[config.mk]
export PLATFORM = ihp-sg13g2
export DESIGN_NAME = commit_trace_buffer
export DESIGN_NICKNAME = d
export VERILOG_FILES = /design/src/rtl/commit_trace_buffer.sv
export SDC_FILE = /design/constraint.sdc
export NUM_CORES = 2
export LEC_CHECK = 0
export BUFFER_PORTS_ARGS = -buffer_cell sg13g2_buf_2
export CORE_ASPECT_RATIO = 1.75
export CORE_MARGIN = 22
export CORE_UTILIZATION = 65
export DETAILED_ROUTE_END_ITERATION = 10
export HOLD_SLACK_MARGIN = 0.02
export MAX_ROUTING_LAYER = Metal4
export PLACE_DENSITY = 0.93
export RECOVER_POWER = 100
export SYNTH_ARGS = -nofsm -noshare
export SYNTH_HDL_FRONTEND = slang
export SYNTH_SLANG_ARGS = --single-unit
export TNS_END_PERCENT = 100
[constraint.sdc]
create_clock -name clk -period 4.3 [get_ports clk]
set_clock_uncertainty 0.1 [all_clocks]
set_input_delay 0.215 -clock clk [delete_from_list [all_inputs] [get_ports clk]]
set_output_delay 0.215 -clock clk [all_outputs]
set_load 0.02 [all_outputs]
[src/rtl/commit_trace_buffer.sv]
`default_nettype none
// ============================================================================
// Module      : commit_trace_buffer
// Description : On-chip trace recorder for the core's result/write buses.
//               Each cycle up to CHANNELS bus events are time-stamped with the
//               internal cycle counter and stored, in ascending channel order,
//               into a circular buffer. The buffer either overwrites its
//               oldest entries (wrap, mode=0) or drops new events once full
//               (stop, mode=1). A sticky freeze trigger halts capture. Entries
//               are drained oldest-first through a valid/ready read port.
// Ports       : clk, nrst (async, active low)
//               en, mode, freeze, clear       - capture control
//               wb_valid/wb_iq_pos/wb_addr/wb_data - packed per-channel buses
//               rd_ready, rd_valid, rd_*      - head-entry read port
//               count, drop_count, frozen, cycle - status
// Revision    : 1.0 - initial release
// ============================================================================
module commit_trace_buffer #(
    parameter int CHANNELS   = 3,
    parameter int DATA_W     = 32,
    parameter int ADDR_W     = 5,
    parameter int POS_W      = 3,
    parameter int DEPTH_LOG2 = 4,
    parameter int CYCLE_W    = 16,
    parameter int DROP_W     = 8,
    localparam int CHAN_W    = (CHANNELS > 1) ? $clog2(CHANNELS) : 1
) (
    input  logic                         clk,
    input  logic                         nrst,
    input  logic                         en,
    input  logic                         mode,
    input  logic                         freeze,
    input  logic                         clear,
    input  logic [CHANNELS-1:0]          wb_valid,
    input  logic [CHANNELS*POS_W-1:0]    wb_iq_pos,
    input  logic [CHANNELS*ADDR_W-1:0]   wb_addr,
    input  logic [CHANNELS*DATA_W-1:0]   wb_data,
    input  logic                         rd_ready,
    output logic                         rd_valid,
    output logic [CYCLE_W-1:0]           rd_cycle,
    output logic [CHAN_W-1:0]            rd_chan,
    output logic [POS_W-1:0]             rd_iq_pos,
    output logic [ADDR_W-1:0]            rd_addr,
    output logic [DATA_W-1:0]            rd_data,
    output logic [DEPTH_LOG2:0]          count,
    output logic [DROP_W-1:0]            drop_count,
    output logic                         frozen,
    output logic [CYCLE_W-1:0]           cycle
);

    localparam int DEPTH = 1 << DEPTH_LOG2;
    // Arithmetic width able to hold DEPTH + CHANNELS without overflow.
    localparam int CNT_W = DEPTH_LOG2 + 2;
    localparam int SUM_W = ((DROP_W > CNT_W) ? DROP_W : CNT_W) + 1;
    localparam logic [SUM_W-1:0] c_drop_max = SUM_W'((64'd1 << DROP_W) - 64'd1);

    if ((CHANNELS < 1) || (CHANNELS > DEPTH)) begin : g_bad_channels
        $error("commit_trace_buffer: CHANNELS must be in 1..DEPTH");
    end

    // Storage (no reset: contents are masked while empty)
    logic [CYCLE_W-1:0] r_mem_cycle [DEPTH];
    logic [CHAN_W-1:0]  r_mem_chan  [DEPTH];
    logic [POS_W-1:0]   r_mem_pos   [DEPTH];
    logic [ADDR_W-1:0]  r_mem_addr  [DEPTH];
    logic [DATA_W-1:0]  r_mem_data  [DEPTH];

    logic [DEPTH_LOG2-1:0] r_wr_ptr;
    logic [DEPTH_LOG2-1:0] r_rd_ptr;
    logic [DEPTH_LOG2:0]   r_count;
    logic [DROP_W-1:0]     r_drop;
    logic [CYCLE_W-1:0]    r_cycle;
    logic                  r_frozen;

    logic                  w_pop;
    logic                  w_capture;
    logic [CNT_W-1:0]      w_nvalid;
    logic [CNT_W-1:0]      w_rank [CHANNELS];
    logic [CNT_W-1:0]      w_free;
    logic [CNT_W-1:0]      w_total;
    logic [CNT_W-1:0]      w_accept;
    logic [CNT_W-1:0]      w_evict;
    logic [CNT_W-1:0]      w_lost;
    logic [DEPTH_LOG2:0]   w_count_next;
    logic [SUM_W-1:0]      w_drop_sum;
    logic [DROP_W-1:0]     w_drop_next;
    logic                  w_wen   [CHANNELS];
    logic [DEPTH_LOG2-1:0] w_waddr [CHANNELS];

    always_comb begin
        w_pop     = rd_valid && rd_ready && !clear;
        w_capture = en && !r_frozen && !clear;

        // Rank of each valid channel among this cycle's events; it is both the
        // write offset and the acceptance order in stop mode.
        w_nvalid = '0;
        for (int ch = 0; ch < CHANNELS; ch++) begin
            w_rank[ch] = w_nvalid;
            if (w_capture && wb_valid[ch]) begin
                w_nvalid = w_nvalid + CNT_W'(1);
            end
        end

        w_free  = CNT_W'(DEPTH) - CNT_W'(r_count) + CNT_W'(w_pop);
        w_total = CNT_W'(r_count) - CNT_W'(w_pop) + w_nvalid;
        w_accept = w_nvalid;
        w_evict  = '0;
        w_lost   = '0;
        if (mode) begin
            if (w_nvalid > w_free) begin
                w_accept = w_free;
            end
            w_lost = w_nvalid - w_accept;
        end else begin
            if (w_total > CNT_W'(DEPTH)) begin
                w_evict = w_total - CNT_W'(DEPTH);
            end
            w_lost = w_evict;
        end

        w_count_next = (DEPTH_LOG2 + 1)'(CNT_W'(r_count) - CNT_W'(w_pop) + w_accept - w_evict);

        w_drop_sum = SUM_W'(r_drop) + SUM_W'(w_lost);
        if (w_drop_sum > c_drop_max) begin
            w_drop_next = DROP_W'(c_drop_max);
        end else begin
            w_drop_next = DROP_W'(w_drop_sum);
        end

        for (int ch = 0; ch < CHANNELS; ch++) begin
            w_wen[ch]   = w_capture && wb_valid[ch] && (w_rank[ch] < w_accept);
            w_waddr[ch] = r_wr_ptr + DEPTH_LOG2'(w_rank[ch]);
        end
    end

    always_ff @(posedge clk or negedge nrst) begin
        if (!nrst) begin
            r_wr_ptr <= '0;
            r_rd_ptr <= '0;
            r_count  <= '0;
            r_drop   <= '0;
            r_cycle  <= '0;
            r_frozen <= 1'b0;
        end else if (clear) begin
            r_wr_ptr <= '0;
            r_rd_ptr <= '0;
            r_count  <= '0;
            r_drop   <= '0;
            r_cycle  <= '0;
            r_frozen <= 1'b0;
        end else begin
            r_wr_ptr <= r_wr_ptr + DEPTH_LOG2'(w_accept);
            // Pops and wrap-mode evictions both retire entries at the head.
            r_rd_ptr <= r_rd_ptr + DEPTH_LOG2'(CNT_W'(w_pop) + w_evict);
            r_count  <= w_count_next;
            r_drop   <= w_drop_next;
            r_cycle  <= r_cycle + CYCLE_W'(1);
            if (freeze) begin
                r_frozen <= 1'b1;
            end
        end
    end

    always_ff @(posedge clk) begin
        for (int ch = 0; ch < CHANNELS; ch++) begin
            if (w_wen[ch]) begin
                r_mem_cycle[w_waddr[ch]] <= r_cycle;
                r_mem_chan[w_waddr[ch]]  <= CHAN_W'(ch);
                r_mem_pos[w_waddr[ch]]   <= wb_iq_pos[ch*POS_W +: POS_W];
                r_mem_addr[w_waddr[ch]]  <= wb_addr[ch*ADDR_W +: ADDR_W];
                r_mem_data[w_waddr[ch]]  <= wb_data[ch*DATA_W +: DATA_W];
            end
        end
    end

    assign rd_valid   = (r_count != '0);
    assign rd_cycle   = rd_valid ? r_mem_cycle[r_rd_ptr] : '0;
    assign rd_chan    = rd_valid ? r_mem_chan[r_rd_ptr]  : '0;
    assign rd_iq_pos  = rd_valid ? r_mem_pos[r_rd_ptr]   : '0;
    assign rd_addr    = rd_valid ? r_mem_addr[r_rd_ptr]  : '0;
    assign rd_data    = rd_valid ? r_mem_data[r_rd_ptr]  : '0;
    assign count      = r_count;
    assign drop_count = r_drop;
    assign frozen     = r_frozen;
    assign cycle      = r_cycle;

endmodule
`default_nettype wire

**Word level (Yosys, flattened, before mapping)**

Memory sizes are Yosys's and may differ from the RTL's.
Index checks and enable logic that the tools add are counted.

- $add $sub $neg: 17
- $lt $le $gt $ge: 6
- Mux-type cells: 28
- Reductions and logical operators: 14

Operator list:

| kind | count |
|---|---|
| 2-to-1 mux 6 bit | 7 |
| 2-to-1 mux 16 bit | 2 |
| 2-to-1 mux 32 bit | 1 |
| adder 16 x 1 -> 16 bit (second input constant) | 1 |
| adder 4 bit | 4 |
| 2-to-1 mux 8 bit | 2 |
| 2-to-1 mux 5 bit | 3 |
| adder 6 x 1 -> 6 bit (second input constant) | 2 |
| logical AND 1 bit | 10 |
| adder 8 x 6 -> 9 bit | 1 |
| greater-than comparator 9 x 8 -> 1 bit (second input constant) | 1 |
| 2-to-1 mux 1 bit | 9 |
| 2-to-1 mux 4 bit | 2 |
| adder 6 x 1 -> 6 bit | 1 |
| adder 6 bit | 1 |
| greater-than comparator 6 x 5 -> 1 bit (second input constant) | 1 |
| greater-than comparator 6 bit | 1 |
| < comparator 1 x 6 -> 1 bit | 1 |
| < comparator 1 x 6 -> 1 bit (first input constant) | 1 |
| < comparator 6 bit | 1 |
| subtractor 5 x 1 -> 6 bit | 1 |
| subtractor 5 x 5 -> 6 bit (first input constant) | 1 |
| subtractor 6 x 5 -> 6 bit (second input constant) | 1 |
| subtractor 6 bit | 1 |
| other kinds (8) | 9 |

- Flip-flop bits (word level): 38
- Memory bits (writable): 928
- Logic and storage cells: 76
- Memories: 5

Memories:

| memory | words | width | read ports | clocked after memory_dff | write ports | RTL line | text |
|---|---|---|---|---|---|---|---|
| r_mem_data | 16 | 32 | 1 | 0 | 3 | 66 | `logic [DATA_W-1:0] r_mem_data [DEPTH];` |
| r_mem_cycle | 16 | 16 | 1 | 0 | 3 | 62 | `logic [CYCLE_W-1:0] r_mem_cycle [DEPTH];` |
| r_mem_addr | 16 | 5 | 1 | 0 | 3 | 65 | `logic [ADDR_W-1:0] r_mem_addr [DEPTH];` |
| r_mem_pos | 16 | 3 | 1 | 0 | 3 | 64 | `logic [POS_W-1:0] r_mem_pos [DEPTH];` |
| r_mem_chan | 16 | 2 | 1 | 0 | 3 | 63 | `logic [CHAN_W-1:0] r_mem_chan [DEPTH];` |

**Longest topological paths before layout**

- Depth in word-level cells: 18
- Depth in mapped cells: 21
- Mapped depth without buffers: 11

**Least setup slack after synthesis**

Ideal clock, no wire load.

- Path type: input -> register
- Start: input wb_valid[2]
- End: register r_drop[4], in the netlist drop_count[4]
- Library setup time: 0.128 ns
- Data arrival time: 2.082 ns
- Required time: 4.072 ns
- Slack: 1.990 ns
- Cell stages on the path: 17
- Path buffers: 6
- Cells stage by stage: buf_16 -> xnor2_1 -> xnor2_1 -> nand2_2 -> a221oi_1 -> buf_8 -> and3_2 -> o21ai_1 -> buf_4 -> or2_1 -> buf_8 -> a221oi_1 -> or3_2 -> buf_8 -> nand4_1 -> buf_4 -> o21ai_1

- Cells in the longest elaborated chain, start to end: 11
- Elaborated cells on any way between the ends: 15
- Classes of those cells: 4 x add/sub; 3 x order compare; 7 x mux; 1 x reduce/logical

Ends and longest elaborated chain:

| item | RTL line | text |
|---|---|---|
| from (decl) | 34 | `input logic [CHANNELS-1:0] wb_valid,` |
| logical AND 1 bit * | 99 | `if (w_capture && wb_valid[ch]) begin` |
| 2-to-1 mux 6 bit * | 99 |  |
| greater-than comparator 6 bit | 110 | `if (w_nvalid > w_free) begin` |
| 2-to-1 mux 6 bit | 110 |  |
| 2-to-1 mux 6 bit | 109 | `if (mode) begin` |
| subtractor 6 bit | 113 | `w_lost = w_nvalid - w_accept;` |
| 2-to-1 mux 6 bit * | 109 |  |
| adder 8 x 6 -> 9 bit * | 123 | `w_drop_sum = SUM_W'(r_drop) + SUM_W'(w_lost);` |
| greater-than comparator 9 x 8 -> 1 bit | 124 | `if (w_drop_sum > c_drop_max) begin` |
| 2-to-1 mux 8 bit * | 124 |  |
| 2-to-1 mux 8 bit * | 144 | `end else if (clear) begin` |
| to (signal assigned) | 156 | `r_drop <= w_drop_next;` |
| to (decl) | 71 | `logic [DROP_W-1:0] r_drop;` |

Mark *: on every way between the ends. The rest lies on a longest branch, timed or not. The select of a mux whose other input is x is not followed.
A chain may end at the register's enable or synchronous reset.

==> metrics.cfg <==
[cts]
cts_max_level = 5
clk_path_buf_depth = 4
cts-buffers-inserted = 170
cts_resized = 0
post-cts-setup-buffers = 0
clk_latency_ps = 420
cts_root_buf = buf_16
cts_num_sinks = 966
clk_pin_slew_ps = 30
cts_tree = built

[place]
place_congestion = 0.668
place_area_sq_um = 118000
io_buffers = 218
hpwl_um = 216000

[finish]
num_antenna_cells = 0
fin_area_sq_um = 127000
drive_above_1_share_pct = 4.75
area_growth_pct = 15.6
regArea_sq_um = 47300
final.fill_count = 5652
multi_input_area_sq_um = 55100
nets = 7091

[min_path]
whs_path_depth = 4
hp-start = wb_data[13]
hold_end = r_mem_data[4][13]
min_path_type = primary input to flip-flop

[sta]
whs_ps = 91.9
min_period_ps = 4060
worst_pin_slew_ps = 785
drv_fanout = 1
hold_viol_final = 0
max_slew_margin_pct = 68.7
slew_viol_final = 0
finalSetupTns_ps = 0
setup_viol = 0
min_period_over_period_pct = 94.5
fmax_mhz = 246
grt_setup_unrepaired = no

[grt]
grt_pass1_wl_um = 477000
grt_max_degree = 17
overflow = 0
antenna_found_initial = 0
grtUsageTotal_pct = 28.0
grt_pass1_vias = 52400

[outcome]
violations = max-fanout violations
outcome = finished, violations left

[power_and_ir_drop]
vdd_ir_drop_max_uv = 3490
p_leak_nw = 3680
power.total_w = 0.0258
p_per_area_nw_per_um2 = 203

[setup_path]
r2r_end = r_mem_data[10][3]
r2r-start = count[0]
regToRegSetupSlack_ps = 460
crit_fanout = 8
cp-end-kind = flip-flop
start_kind = primary input
crit_path_start = clear
worstPathArrival_ps = 4270
path_class = primary input to flip-flop
critPathRequiredTime_ps = 4510
rr_worst_depth = 14

[floorplanning]
initial_core_util_pct = 65.4
coreArea_sq_um = 168000
pin_count = 219
rows = 143
die_h_um = 588
tap-cell-count = 0
fp.dieW_um = 355
dieArea_sq_um = 208000

[synth]
postSynthCellCount = 5495
yosysTopAreaCell = dfrbpq_1
netlist_area_sq_um = 110000
ys_warn_count = 1
synthFlopType = dfrbpq_1
seq_area_frac_synth_pct = 43.1
syn_avg_cell_area_sq_um = 20.0
synth.distinct_cells = 42
synth_area_leaders = dfrbpq_1 43%, mux2_1 25%, mux4_1 10%
synth_seq_cells = 966
yosysTopAreaCellShare_pct = 43.1

[detailed_routing]
drc = 0
via_per_inst = 8.10
final_antenna_net_count = 0
wl_um = 335000
vias = 56400
routedWlPerCell_um = 48.1
drtPass1Iterations = 5
drt_iter0_markers = 7425

[job]
maxCapViolCount = 0

[Yosys cell counts, types with 5 or more instances]
library cell	n
mux4_1	290
buf_16	7
buf_8	16
nand3_1	69
mux2_1	1500
nor2b_1	171
nand3b_1	5
buf_2	172
o21ai_1	216
nor3_1	23
nand4_1	9
a21oi_1	520
dfrbpq_1	966
buf_4	67
or2_1	19
a221oi_1	7
or4_1	8
nand2b_1	22
a21o_1	24
inv_1	45
xor2_1	12
and3_1	5
a21oi_2	8
xnor2_1	34
buf_1	530
nor2_1	273
a22oi_1	9
and2_1	193
nand2_1	253
[metrics by stage]
step                      util [%]  instances  setup slack, ps
after global routing          75.6       6967              302
after floorplan                  -       6422             1990
after detailed placement      70.1       6699              832
final                         75.6       6967              237
after global placement        70.1       6699              897
after CTS                     75.8       6967              621
[cell families (layout without fill, tap and decap cells)]
logic type                after synthesis  in the layout  synth area share, %
muxes                                1790           1790                 34.8
and+or+nand+nor                      1069           1069                 8.13
xor gates and xnor gates               46             46                0.608
AOI/OAI and AO/OA                     785            785                 6.66
DFF                                   966            966                 43.1
other                                   1            928              0.00661
buffers and inverters                 838           1383                 6.67
[how the worst max path moves through the flow]
stage                     depth (start not counted)  slack (ps)                 end
final                                            17         240   r_mem_data[10][3]
after global routing                             17         300  r_mem_data[14][20]
after CTS                                        14         620   r_mem_data[10][2]
after detailed placement                         14         830   r_mem_cycle[7][8]
after global placement                           14         900  r_mem_cycle[7][10]
after floorplan                                  17        1990       drop_count[4]
[layout make-up]
cell class	instances	area share, %
Clock buffer	177	6.32
Clock inverter	1	0.00572
Inverter	46	0.199
Multi-Input combinational cell	3690	43.4
Sequential cell	966	37.3
Tie cell	928	5.30
Timing Repair Buffer	1159	7.49
[critical path, cell delays in order]
cell and delay, ps:
dlygate4sd3_1 360, buf_1 140, buf_1 190, or2_1 160, nor2_1 250, nand3_1 390, nand2_1 110, o21ai_1 80
nand2b_1 110, or2_1 350, inv_1 80, a21oi_1 530, buf_1 320, buf_1 260, mux2_1 220, mux2_1 120
dlygate4sd3_1 380
[metal layers]
layer / vias to the layer above / track usage [%] / routed length (um)
Metal1: 22500 / - / -
Metal2: 27100 / 51.6 / 148000
Metal3: 6865 / 26.1 / 124000
Metal4: 0 / 6.73 / 63600
Metal5: - / - / 0
[power breakdown]
group	switching, W	internal (W)
clock	0.00315	0.00600
combinational	0.00148	0.00155
sequential	0.000386	0.0132
[state kept, by name (all words and copies together) (netlist names), 5 cells and up]
signal and flops:
drop_count 8, cycle 16, r_mem_data 512, r_mem_cycle 256
count 5, r_mem_addr 80, r_mem_chan 32, r_mem_pos 48
[cells in the final DEF (no fill, tap or decap), types with 7 or more instances in the layout]
| master | instances |
|---|---|
| xor2_1 | 12 |
| mux2_1 | 1500 |
| dlygate4sd3_1 | 90 |
| nor3_1 | 23 |
| nor2b_1 | 171 |
| o21ai_1 | 216 |
| mux4_1 | 290 |
| nand4_1 | 9 |
| a22oi_1 | 9 |
| nand3_1 | 69 |
| inv_1 | 45 |
| tiehi | 928 |
| nor2_1 | 274 |
| or2_1 | 19 |
| buf_16 | 177 |
| buf_1 | 929 |
| nand2_1 | 253 |
| dfrbpq_1 | 966 |
| buf_2 | 137 |
| a21oi_1 | 523 |
| a21o_1 | 24 |
| nand2b_1 | 25 |
| xnor2_1 | 34 |
| a221oi_1 | 7 |
| or4_1 | 8 |
| and2_1 | 193 |
[repair_timing]
| item | 4_1_cts | 5_1_grt |
|---|---|---|
| hold buffers | 90 | 0 |
| hold endpoints to repair | 239 | 0 |
| setup endpoints to repair | 0 | 0 |
Power figures use the tool's default switching activity.
